`config.mk`:
```
export PLATFORM = asap7
export DESIGN_NAME = sample_sequencer
export DESIGN_NICKNAME = d
export VERILOG_FILES = /design/src/rtl/sample_sequencer.sv
export SDC_FILE = /design/constraint.sdc
export NUM_CORES = 1
export LEC_CHECK = 0
export ABC_CLOCK_PERIOD_IN_PS = 420
export BUFFER_PORTS_ARGS = -buffer_cell BUFx4_ASAP7_75t_R
export CORE_MARGIN = 1.5
export CORE_UTILIZATION = 50
export CORNER = TC
export DETAILED_ROUTE_END_ITERATION = 7
export PLACE_DENSITY = 0.79
export SLEW_MARGIN = 15
export SYNTH_ARGS = -nofsm -noshare
export SYNTH_HDL_FRONTEND = slang
export SYNTH_SLANG_ARGS = --single-unit
```
`constraint.sdc`:
```
# times in ps, capacitances in fF
create_clock -name clk -period 420 [get_ports clk]
set_input_delay 84 -clock clk [delete_from_list [all_inputs] [get_ports clk]]
set_output_delay 84 -clock clk [all_outputs]
set_load 5 [all_outputs]
```
`src/rtl/sample_sequencer.sv`:
```
// Periodic sample sequencer: tick -> SPI read -> calculation -> rounded/clamped actuator command.
// Define SEQ_TIMEOUT_EN to build the watchdog that ends a stalled wait with a zero command.
module sample_sequencer #(
    parameter int unsigned CYCLES_PER_SAMPLE = 30000,
    parameter int unsigned CNT_WIDTH         = 15,
    parameter int unsigned DATA_WIDTH        = 32,
    parameter int unsigned OUT_WIDTH         = 15,
    parameter int unsigned SHIFT             = 16,
    parameter int unsigned SAT_LIMIT         = 999,
    parameter int unsigned TIMEOUT_CYCLES    = 20000
) (
    input  logic                         clk,
    input  logic                         rst_n,
    input  logic                         enable,
    input  logic                         clear_flags,
    output logic                         spi_start,
    input  logic                         spi_done,
    output logic                         calc_start,
    input  logic                         calc_done,
    input  logic signed [DATA_WIDTH-1:0] calc_result,
    output logic signed [OUT_WIDTH-1:0]  actuator_cmd,
    output logic                         cmd_valid,
    output logic                         sat,
    output logic                         busy,
    output logic                         overrun,
    output logic [7:0]                   overrun_cnt,
    output logic                         timeout
);

    if (SHIFT == 0 || TIMEOUT_CYCLES == 0 || CYCLES_PER_SAMPLE == 0 ||
        64'(CYCLES_PER_SAMPLE) > (64'd1 << CNT_WIDTH)) begin : g_bad_params
        $error("sample_sequencer: illegal parameter combination");
    end

    typedef enum logic [1:0] {StIdle, StSpiWait, StCalcWait, StUpdate} state_e;

    localparam logic [CNT_WIDTH-1:0]       CntMax = CNT_WIDTH'(CYCLES_PER_SAMPLE - 1);
    localparam logic signed [DATA_WIDTH:0] Half   = {{DATA_WIDTH{1'b0}}, 1'b1} << (SHIFT - 1);
    localparam logic signed [DATA_WIDTH:0] SatPos = (DATA_WIDTH + 1)'(SAT_LIMIT);
    localparam logic signed [DATA_WIDTH:0] SatNeg = -SatPos;

    state_e state_q, state_d;
    logic [CNT_WIDTH-1:0] cnt_q;
    logic tick;
    logic spi_done_q, calc_done_q;
    logic spi_rise, calc_rise;
    logic enter_spi, enter_calc, enter_update, wd_fire, wd_hit;
    logic overrun_set;

    logic signed [DATA_WIDTH:0]  ext, rounded, shifted;
    logic signed [OUT_WIDTH-1:0] cmd_next;
    logic                        clamp_hit;

    // Sample period counter
    always_ff @(posedge clk or negedge rst_n) begin
        if (!rst_n) begin
            cnt_q <= '0;
        end else if (!enable || cnt_q == CntMax) begin
            cnt_q <= '0;
        end else begin
            cnt_q <= cnt_q + CNT_WIDTH'(1);
        end
    end

    assign tick = enable && (cnt_q == CntMax);

    always_ff @(posedge clk or negedge rst_n) begin
        if (!rst_n) begin
            spi_done_q  <= 1'b0;
            calc_done_q <= 1'b0;
        end else begin
            spi_done_q  <= spi_done;
            calc_done_q <= calc_done;
        end
    end

    assign spi_rise  = spi_done && !spi_done_q;
    assign calc_rise = calc_done && !calc_done_q;

    always_ff @(posedge clk or negedge rst_n) begin
        if (!rst_n) begin
            state_q <= StIdle;
        end else begin
            state_q <= state_d;
        end
    end

    always_comb begin
        state_d      = state_q;
        enter_spi    = 1'b0;
        enter_calc   = 1'b0;
        enter_update = 1'b0;
        wd_fire      = 1'b0;
        unique case (state_q)
            StIdle: begin
                if (tick) begin
                    state_d   = StSpiWait;
                    enter_spi = 1'b1;
                end
            end
            StSpiWait: begin
                if (spi_rise) begin
                    state_d    = StCalcWait;
                    enter_calc = 1'b1;
                end else if (wd_hit) begin
                    state_d = StIdle;
                    wd_fire = 1'b1;
                end
            end
            StCalcWait: begin
                if (calc_rise) begin
                    state_d      = StUpdate;
                    enter_update = 1'b1;
                end else if (wd_hit) begin
                    state_d = StIdle;
                    wd_fire = 1'b1;
                end
            end
            StUpdate: state_d = StIdle;
            default:  state_d = StIdle;
        endcase
    end

    assign busy        = (state_q != StIdle);
    assign overrun_set = tick && (state_q != StIdle);

    // Round half up, arithmetic shift, then symmetric clamp; DATA_WIDTH+1 bits cannot overflow
    always_comb begin
        ext       = {calc_result[DATA_WIDTH-1], calc_result};
        rounded   = ext + Half;
        shifted   = rounded >>> SHIFT;
        cmd_next  = shifted[OUT_WIDTH-1:0];
        clamp_hit = 1'b0;
        if (shifted > SatPos) begin
            cmd_next  = SatPos[OUT_WIDTH-1:0];
            clamp_hit = 1'b1;
        end else if (shifted < SatNeg) begin
            cmd_next  = SatNeg[OUT_WIDTH-1:0];
            clamp_hit = 1'b1;
        end
    end

    always_ff @(posedge clk or negedge rst_n) begin
        if (!rst_n) begin
            spi_start    <= 1'b0;
            calc_start   <= 1'b0;
            cmd_valid    <= 1'b0;
            actuator_cmd <= '0;
            sat          <= 1'b0;
        end else begin
            spi_start  <= enter_spi;
            calc_start <= enter_calc;
            cmd_valid  <= enter_update | wd_fire;
            if (enter_update) begin
                actuator_cmd <= cmd_next;
                sat          <= clamp_hit;
            end else if (wd_fire) begin
                actuator_cmd <= '0;
                sat          <= 1'b0;
            end else if (!enable && state_q == StIdle) begin
                actuator_cmd <= '0;
            end
        end
    end

    // A set in the same cycle as clear_flags wins and restarts the count at 1
    always_ff @(posedge clk or negedge rst_n) begin
        if (!rst_n) begin
            overrun     <= 1'b0;
            overrun_cnt <= 8'd0;
        end else if (overrun_set) begin
            overrun <= 1'b1;
            if (clear_flags) begin
                overrun_cnt <= 8'd1;
            end else if (overrun_cnt != 8'hFF) begin
                overrun_cnt <= overrun_cnt + 8'd1;
            end
        end else if (clear_flags) begin
            overrun     <= 1'b0;
            overrun_cnt <= 8'd0;
        end
    end

`ifdef SEQ_TIMEOUT_EN
    localparam int unsigned         WdWidth = $clog2(TIMEOUT_CYCLES + 1);
    localparam logic [WdWidth-1:0]  WdMax   = WdWidth'(TIMEOUT_CYCLES - 1);

    logic [WdWidth-1:0] wd_q;
    logic               waiting;

    assign waiting = (state_q == StSpiWait) || (state_q == StCalcWait);
    assign wd_hit  = waiting && (wd_q == WdMax);

    // Restarts on entry to each wait state, so each wait gets its own budget
    always_ff @(posedge clk or negedge rst_n) begin
        if (!rst_n) begin
            wd_q <= '0;
        end else if (enter_spi || enter_calc || !waiting) begin
            wd_q <= '0;
        end else begin
            wd_q <= wd_q + WdWidth'(1);
        end
    end

    always_ff @(posedge clk or negedge rst_n) begin
        if (!rst_n) begin
            timeout <= 1'b0;
        end else if (wd_fire) begin
            timeout <= 1'b1;
        end else if (clear_flags) begin
            timeout <= 1'b0;
        end
    end
`else
    assign wd_hit  = 1'b0;
    assign timeout = 1'b0;
`endif

endmodule

```
== Yosys cells after proc, flatten, opt, wreduce, memory -nomap -nowiden ==
Cells that the tools add are included.

* Register bits after elaboration: 47
* Word-level logic and storage cells: 64
* Input port bits: 38
* Output and inout bits: 30

* Magnitude comparators: 2
* Muxes and demuxes: 24
* Eq/ne operators: 8
* Reduce and logical (&&, ||, !) cells: 16
* Add/subtract/negate cells: 3

{| class="wikitable"
|+ Operators by type and width
! cell !! count
|-
| $mux 15 || 5
|-
| $add 32x17->33 const B || 1
|-
| $mux 8 || 4
|-
| $gt 17x11->1 const B || 1
|-
| $lt 17x11->1 const B || 1
|-
| $add 15x1->15 const B || 1
|-
| $eq 15x15->1 const B || 1
|-
| $mux 1 || 11
|-
| $add 8x1->8 const B || 1
|-
| $ne 8x8->1 const B || 1
|-
| $pmux 2 s4 || 1
|-
| $reduce_bool 2->1 || 4
|-
| $mux 2 || 3
|-
| $ne 2x2->1 const B || 3
|-
| $logic_and 1x1->1 || 5
|-
| $eq 2x2->1 const B || 2
|-
| $logic_not 1->1 || 3
|-
| $reduce_and 3->1 || 1
|-
| $eq 2x1->1 const B || 1
|-
| $logic_not 2->1 || 1
|-
| $reduce_and 2->1 || 1
|-
| $logic_or 1x1->1 || 1
|}

== Depth between registers and ports, before layout ==
Gate-level depths: netlist of the first run.

* Word-level depth: 5
* Depth in mapped cells: 8
* Depth with buffers taken out: 7

== Worst setup path before layout of the first run ==
OpenSTA, ideal clock, no wires.

* Path kind: reg2reg
* Start point: register cnt_q[0]
* End point: register cnt_q[14]
* Cell stages (with the launch flop): 7
* Setup slack: 90.3 ps
* Period minus slack after synthesis: 329.7 ps
* Required time: 401.5 ps
* Path buffers: 0
* Arrival time: 311.1 ps
* Library setup time: 18.5 ps
* Path through: DFFASRHQNx1 OR4x2 OR4x1 OR4x1 OR3x1 XNOR2x1 AND2x4

* Cells in the longest elaborated chain, start to end: 3
* Elaborated cells between the ends (all ways): 4
* Classes of those cells: add/sub (1); eq/ne (1); mux (1); reduce/logical (1)

{| class="wikitable"
|+ RTL lines
! what !! RTL line !! RTL
|-
| from (decl) || 43 || <nowiki>logic [CNT_WIDTH-1:0] cnt_q;</nowiki>
|-
| from (signal assigned) || 61 || <nowiki>cnt_q <= cnt_q + CNT_WIDTH'(1);</nowiki>
|-
| parallel branches: the longest is 2 deep, another holds $add 15x1->15 || n/a ||
|-
| $mux 15 (*) || 58 || <nowiki>end else if (!enable || cnt_q == CntMax) begin</nowiki>
|}

Mark *: on every way between the ends.
A chain may end at the register's enable or synchronous reset.

== Final worst setup path of the first run ==
Same ends and word-level chain as after synthesis.

==> results of run 1 <==
synth_stat cells, drive strengths merged (6+ instances only):
| library cell | count |
|---|---|
| AND5 | 6 |
| OR4 | 9 |
| NAND2 | 12 |
| XNOR2 | 9 |
| AND2 | 17 |
| INV | 37 |
| AND4 | 9 |
| NOR2 | 19 |
| AO21 | 13 |
| OR3 | 9 |
| OAI21 | 11 |
| BUF | 13 |
| DFFASRHQN | 43 |
| AND3 | 22 |
| XOR2 | 9 |
worst min path at each step:
stage	start	endpoint	slack [ps]	cells after the start
floorplan	actuator_cmd[14]	actuator_cmd[14]	55	1
global placement	overrun	overrun	57	1
detailed placement	actuator_cmd[3]	actuator_cmd[3]	57	1
CTS	calc_done	calc_done_q	32	1
global route	calc_done	calc_done_q	29	1
finish	calc_done	calc_done_q	33	1
area by class of cell:
cell class                      count  area share, %
Clock buffer                        6         0.9202
Sequential cell                    43          34.29
Clock inverter                      1         0.1534
Inverter                           37          3.405
Timing Repair Buffer               52          11.13
Multi-Input combinational cell    181          42.12
Tie cell                           44          4.049
Tap cell                           64          3.926
routing by layer:
metal | wire, um | up-vias
M4 | 64 | 34
M2 | 264 | 1505
M5 | 37 | 0
M3 | 335 | 148
M6 | 0 | 0
M1 | - | 1068
M7 | 0 | -
state kept, by name (all words and copies together), names as in the netlist:
name,cells
actuator_cmd,11
spi_start,1
sat,1
cnt_q,15
calc_done_q,1
spi_done_q,1
cmd_valid,1
overrun_cnt,8
overrun,1
calc_start,1
state_q,2
layout by cell type, fill, tap and decap left out, types with 5 or more instances in the layout:
cell type     n
BUFx4        51
DFFASRHQNx1  43
TIEHIx1      43
INVx1        37
AND3x1       22
NOR2x1       19
AND2x2       16
AO21x1       13
NAND2x1      12
OAI21x1      11
AND4x1        9
OR3x1         9
XOR2x2        9
OR4x1         8
XNOR2x2       8
BUFx2         6
AOI21x1       5
OR2x2         5
OA21x2        5
OAI22x1       5
power groups by stage:
stage | Clock [W] | Sequential, W | Combinational (W)
floorplan | 0 | 0.0000714 | 0.0000186
global placement | 0 | 0.0000715 | 0.0000301
detailed placement | 0 | 0.0000716 | 0.0000304
CTS | 0.0000528 | 0.0000690 | 0.0000304
global route | 0.0000561 | 0.0000690 | 0.0000322
finish | 0.0000521 | 0.0000690 | 0.0000305
critical path: stages (launching register included):
cell	delay [ps]
DFFASRHQNx1	85
OR4x2	63
OR4x1	57
OR4x1	55
OR3x1	41
XNOR2x1	16
AND2x4	20
through the flow:
step                util, %  cells
finish                62.50    428
global placement      61.83    421
global route          62.50    428
CTS                   62.50    428
detailed placement    61.83    421
floorplan                 -    318
cell families after synthesis:
family	Yosys count	synth area share, %
other cells	2	0.2239
buf+inv	50	6.828
xor+xnor	18	7.425
flops	43	41.72
simple gates	114	28.62
compound gates	49	15.19
==> flow_metrics.env, run 1 <==
export IMPL_min_period_ps=356.5
export IMPL_yosysTopAreaCellShare_pct=41.72
export IMPL_p_per_area_mw_per_mm2=3190
export IMPL_cts_resized_gates=0
export IMPL_ios=68
export IMPL_yosysWarnings=1
export IMPL_startpoint_type="flip-flop"
export IMPL_antenna_cells=0
export IMPL_clk_pin_slew_ps=39
export IMPL_hold_violations=0
export IMPL_post_drt_wl_per_cell_um=1.638
export IMPL_synth_area_um2=39.07
export IMPL_irDropWorstVdd_v=0.001100
export IMPL_portBuffers=51
export IMPL_synthTopCellsByArea="DFFASRHQNx1 42%, AND3x1 4.9%, NOR2x1 4.3%"
export IMPL_place_ws_ps=49.70
export IMPL_hpwl_um=567.8
export IMPL_ff_latch_area_um2=16.30
export IMPL_first_global_vias=2641
export IMPL_p_clk_share_pct=34.4
export IMPL_cts_buffers=5
export IMPL_m4_usage_pct=2.083
export IMPL_via_count=2755
export IMPL_end_kind="flip-flop"
export IMPL_drt_first_pass_iters=4
export IMPL_status="finished, final reports clean"
export IMPL_setup_tns_ps=0
export IMPL_min_period_over_period_pct=84.89
export IMPL_core_um2=76.05
export IMPL_finalSetupViolCount=0
export IMPL_wl_um=701
export IMPL_remaining_drc_errors=0
export IMPL_power_frac_seq_pct=45.5
export IMPL_critPathCapture="cnt_q[14]"
export IMPL_final_area_um2=47.53
export IMPL_die_area_um2=140.2
export IMPL_r2r_end="cnt_q[14]"
export IMPL_tritoncts="done"
export IMPL_async_flop_share_pct=100.0
export IMPL_timing_fmax_mhz=2805
export IMPL_p_sw_w=0.00005538
export IMPL_path_class="flip-flop to flip-flop"
export IMPL_relSlewSlack_pct=55.53
export IMPL_htreeDepth=2
export IMPL_synthToLayoutAreaGrowth_pct=21.64
export IMPL_routed_via_density=6.437
export IMPL_ant_nets=0
export IMPL_internal_power_w=0.00009620
export IMPL_setup_ws_ps=63.47
export IMPL_tightest_slew_ps=142.3
export IMPL_clkLatencyLatePin_ps=55
export IMPL_gp_congestion=0.5188
export IMPL_slew_violations=0
export IMPL_track_usage_pct=6.284
export IMPL_cts_hold_buf=0
export IMPL_p_leak_nw=36.58
export IMPL_p_sw_share_pct=36.53
export IMPL_finalHoldWorstSlack_ps=33.38
export IMPL_arrival_ps=394
export IMPL_drive_gt1_share_pct=30.77
export IMPL_skew_ps=5.782
export IMPL_placementRows=32
export IMPL_r2r_start="cnt_q[0]"
export IMPL_die_h_um=11.84
export IMPL_clock_path_buffers=2
export IMPL_required_ps=458
export IMPL_hold_class="primary input to flip-flop"
export IMPL_crit_fanout=6
export IMPL_fill_cells=435
export IMPL_synth_flop_cell="DFFASRHQNx1"
export IMPL_placed_area_um2=47.02
export IMPL_synth_seq_area_share_pct=41.72
export IMPL_avgSynthCellArea_um2=0.1416
export IMPL_r2r_slack_ps=63
export IMPL_die_width_um=11.84
export IMPL_ys_ff_latch=43
export IMPL_grt_max_degree=44
export IMPL_cts_setup_buffers=0
export IMPL_pwr_share_comb_pct=20.1
export IMPL_grt_use_m3_pct=12.42
export IMPL_busiest_layer="M2"
export IMPL_fin_nets=402
export IMPL_yosysTopAreaCell="DFFASRHQNx1"
export IMPL_rsz0062_at_grt="no"
export IMPL_reg2reg_depth=6
export IMPL_multi_input_area_um2=20.02
export IMPL_crit_path_start="cnt_q[0]"
export IMPL_clkSinkCount=43
export IMPL_grt_m2_usage_pct=14.20
export IMPL_grt_first_pass_wirelength_um=1179
export IMPL_total_power_w=0.0001516
export IMPL_maxCapViolations=0
export IMPL_syn_instance_count=276
export IMPL_cts_root_buf="BUFx2"
export IMPL_drtIter0Drc=57
export IMPL_synth_cell_types=33
export IMPL_grt_ovfl_total=0
export IMPL_start_util_pct=51.38
(Power assumes the default switching activity.)
==> run 2: changes to the inputs <==
--- a/config.mk
+++ b/config.mk
@@ -5,7 +5,7 @@
 export SDC_FILE = /design/constraint.sdc
 export NUM_CORES = 1
 export LEC_CHECK = 0
-export ABC_CLOCK_PERIOD_IN_PS = 420
+export ABC_CLOCK_PERIOD_IN_PS = 340
 export BUFFER_PORTS_ARGS = -buffer_cell BUFx4_ASAP7_75t_R
 export CORE_MARGIN = 1.5
 export CORE_UTILIZATION = 50
==> constraint.sdc (replaced) <==
# times in ps, capacitances in fF
create_clock -name clk -period 340 [get_ports clk]
set_input_delay 68 -clock clk [delete_from_list [all_inputs] [get_ports clk]]
set_output_delay 68 -clock clk [all_outputs]
set_load 5 [all_outputs]
==> flow_metrics.env, run 2 (synthesis results as in run 1) <==
export IMPL_track_usage_pct=6.281
export IMPL_max_flop_register="cnt_q"
export IMPL_crit_fanout=4
export IMPL_finalSetupViolCount=0
export IMPL_layout_common_cells="51 x BUFx4, 43 x DFFASRHQNx1, 43 x TIEHIx1, 37 x INVx1, 22 x AND3x1"
export IMPL_p_sw_share_pct=39.21
export IMPL_path_class="flip-flop to flip-flop"
export IMPL_p_sw_w=0.00007815
export IMPL_clkSinkCount=43
export IMPL_min_period_ps=318.0
export IMPL_highest_layer="M5"
export IMPL_tritoncts="done"
export IMPL_m2_length_um=268
export IMPL_routed_via_density=6.302
export IMPL_cts_resized_gates=0
export IMPL_fin_util_pct=64.42
export IMPL_die_area_um2=140.2
export IMPL_maxCapViolations=0
export IMPL_hold_class="primary input to flip-flop"
export IMPL_grt_first_pass_wirelength_um=1177
export IMPL_relSlewSlack_pct=66.69
export IMPL_dp_cells=436
export IMPL_remaining_drc_errors=0
export IMPL_ios=68
export IMPL_largest_register_ffs=15
export IMPL_m3WireLength_um=342
export IMPL_layout_commonest_cell="BUFx4"
export IMPL_antenna_cells=0
export IMPL_total_power_w=0.0001993
export IMPL_setup_ws_ps=22.02
export IMPL_routed_wl_m4_um=62
export IMPL_start_util_pct=51.38
export IMPL_die_h_um=11.84
export IMPL_startpoint_type="flip-flop"
export IMPL_power_frac_seq_pct=42.5
export IMPL_drt_first_pass_iters=4
export IMPL_cts_buffers=5
export IMPL_synthToLayoutAreaGrowth_pct=25.37
export IMPL_required_ps=382
export IMPL_slew_violations=0
export IMPL_clk_pin_slew_ps=44
export IMPL_grt_max_degree=44
export IMPL_gp_congestion=0.5403
export IMPL_first_global_vias=2628
export IMPL_core_um2=76.05
export IMPL_tightest_slew_ps=106.6
export IMPL_p_per_area_mw_per_mm2=4068
export IMPL_hpwl_um=577
export IMPL_final_cell_count_no_fill=444
export IMPL_fin_nets=417
export IMPL_placementRows=32
export IMPL_cts_hold_buf=0
export IMPL_drive_gt1_share_pct=33.68
export IMPL_internal_power_w=0.0001211
export IMPL_clock_path_buffers=2
export IMPL_ant_nets=0
export IMPL_setup_tns_ps=0
export IMPL_grt_ovfl_total=0
export IMPL_hold_violations=0
export IMPL_reg_largest_list="cnt_q: 15 flops, actuator_cmd: 11 flops, overrun_cnt: 8 flops"
export IMPL_min_period_over_period_pct=93.52
export IMPL_die_width_um=11.84
export IMPL_clkLatencyLatePin_ps=56
export IMPL_rsz0062_at_grt="no"
export IMPL_via_count=2798
export IMPL_post_drt_wl_per_cell_um=1.599
export IMPL_p_clk_share_pct=37.5
export IMPL_fill_cells=449
export IMPL_place_ws_ps=8.143
export IMPL_timing_fmax_mhz=3145
export IMPL_status="finished, final reports clean"
export IMPL_htreeDepth=2
export IMPL_skew_ps=5.966
export IMPL_arrival_ps=360
export IMPL_cts_setup_buffers=0
export IMPL_p_leak_nw=39.27
export IMPL_end_kind="flip-flop"
export IMPL_cts_root_buf="BUFx2"
export IMPL_wl_um=710
export IMPL_pwr_share_comb_pct=19.9
export IMPL_irDropWorstVdd_v=0.001879
export IMPL_portBuffers=51
export IMPL_drtIter0Drc=52
## run 2: cell types whose count changed in the layout (fill, tap and decap cells not counted)
cell / before / now
BUFx3: 1 / 16
INVx3: 1 / 0
BUFx2: 6 / 5
INVx4: 0 / 2
INVx6: 0 / 1
## run 2: worst paths after layout
kind | startpoint | to | slack [ps] | cells past startpoint
min in group asynchronous | rst_n | cnt_q[8] | 19 | 1
hold reg to reg | actuator_cmd[14] | actuator_cmd[14] | 54 | 1
setup / recovery | cnt_q[2] | cnt_q[14] | 22 | 6
setup reg to reg | cnt_q[2] | cnt_q[14] | 22 | 6
hold / removal | calc_done | calc_done_q | 13 | 1
max in group asynchronous | rst_n | cmd_valid | 285 | 1
## run 2: critical path: stages, from the launching register on
cell         delay, ps
DFFASRHQNx1         79
OR4x2               52
OR4x1               43
OR4x1               52
OR3x1               40
XNOR2x1             16
AND2x4              20
## run 2: metal layers
layer  vias up  global-route usage, %
M7           -                      0
M5           0                  2.027
M6           0                      0
M3         138                  12.73
M2        1530                  13.90
M4          30                  1.997
M1        1100                      -
## run 2: final cells by class
| cell class | instances | area, um^2 | share of cell area, % |
|---|---|---|---|
| clock inverters | 3 | 0.2916 | 0.5952 |
| flip-flops and latches | 43 | 16.30 | 33.27 |
| inverters | 37 | 1.618 | 3.304 |
| clock buffers | 5 | 0.3645 | 0.7440 |
| tie cells | 44 | 1.925 | 3.929 |
| repair buffers | 67 | 6.605 | 13.48 |
| well taps | 64 | 1.866 | 3.810 |
| multi-input cells | 181 | 20.02 | 40.86 |
## run 2: power by group through the flow
stage | Combinational [W] | Clock [W] | Sequential (W)
floorplan | 0.0000230 | 0 | 0.0000882
global placement | 0.0000391 | 0 | 0.0000881
detailed placement | 0.0000396 | 0 | 0.0000882
CTS | 0.0000396 | 0.0000755 | 0.0000848
global route | 0.0000419 | 0.0000797 | 0.0000848
finish | 0.0000397 | 0.0000748 | 0.0000848
## run 2: stage by stage
stage | hold slack (ps) | cell area (um^2)
2_1_floorplan | 46.84 | 40.91
3_3_place_gp | 56.89 | 48.33
3_5_place_dp | 57.07 | 48.33
4_1_cts | 12.57 | 48.99
5_1_grt | 8.615 | 48.99
6_report | 13.30 | 48.99
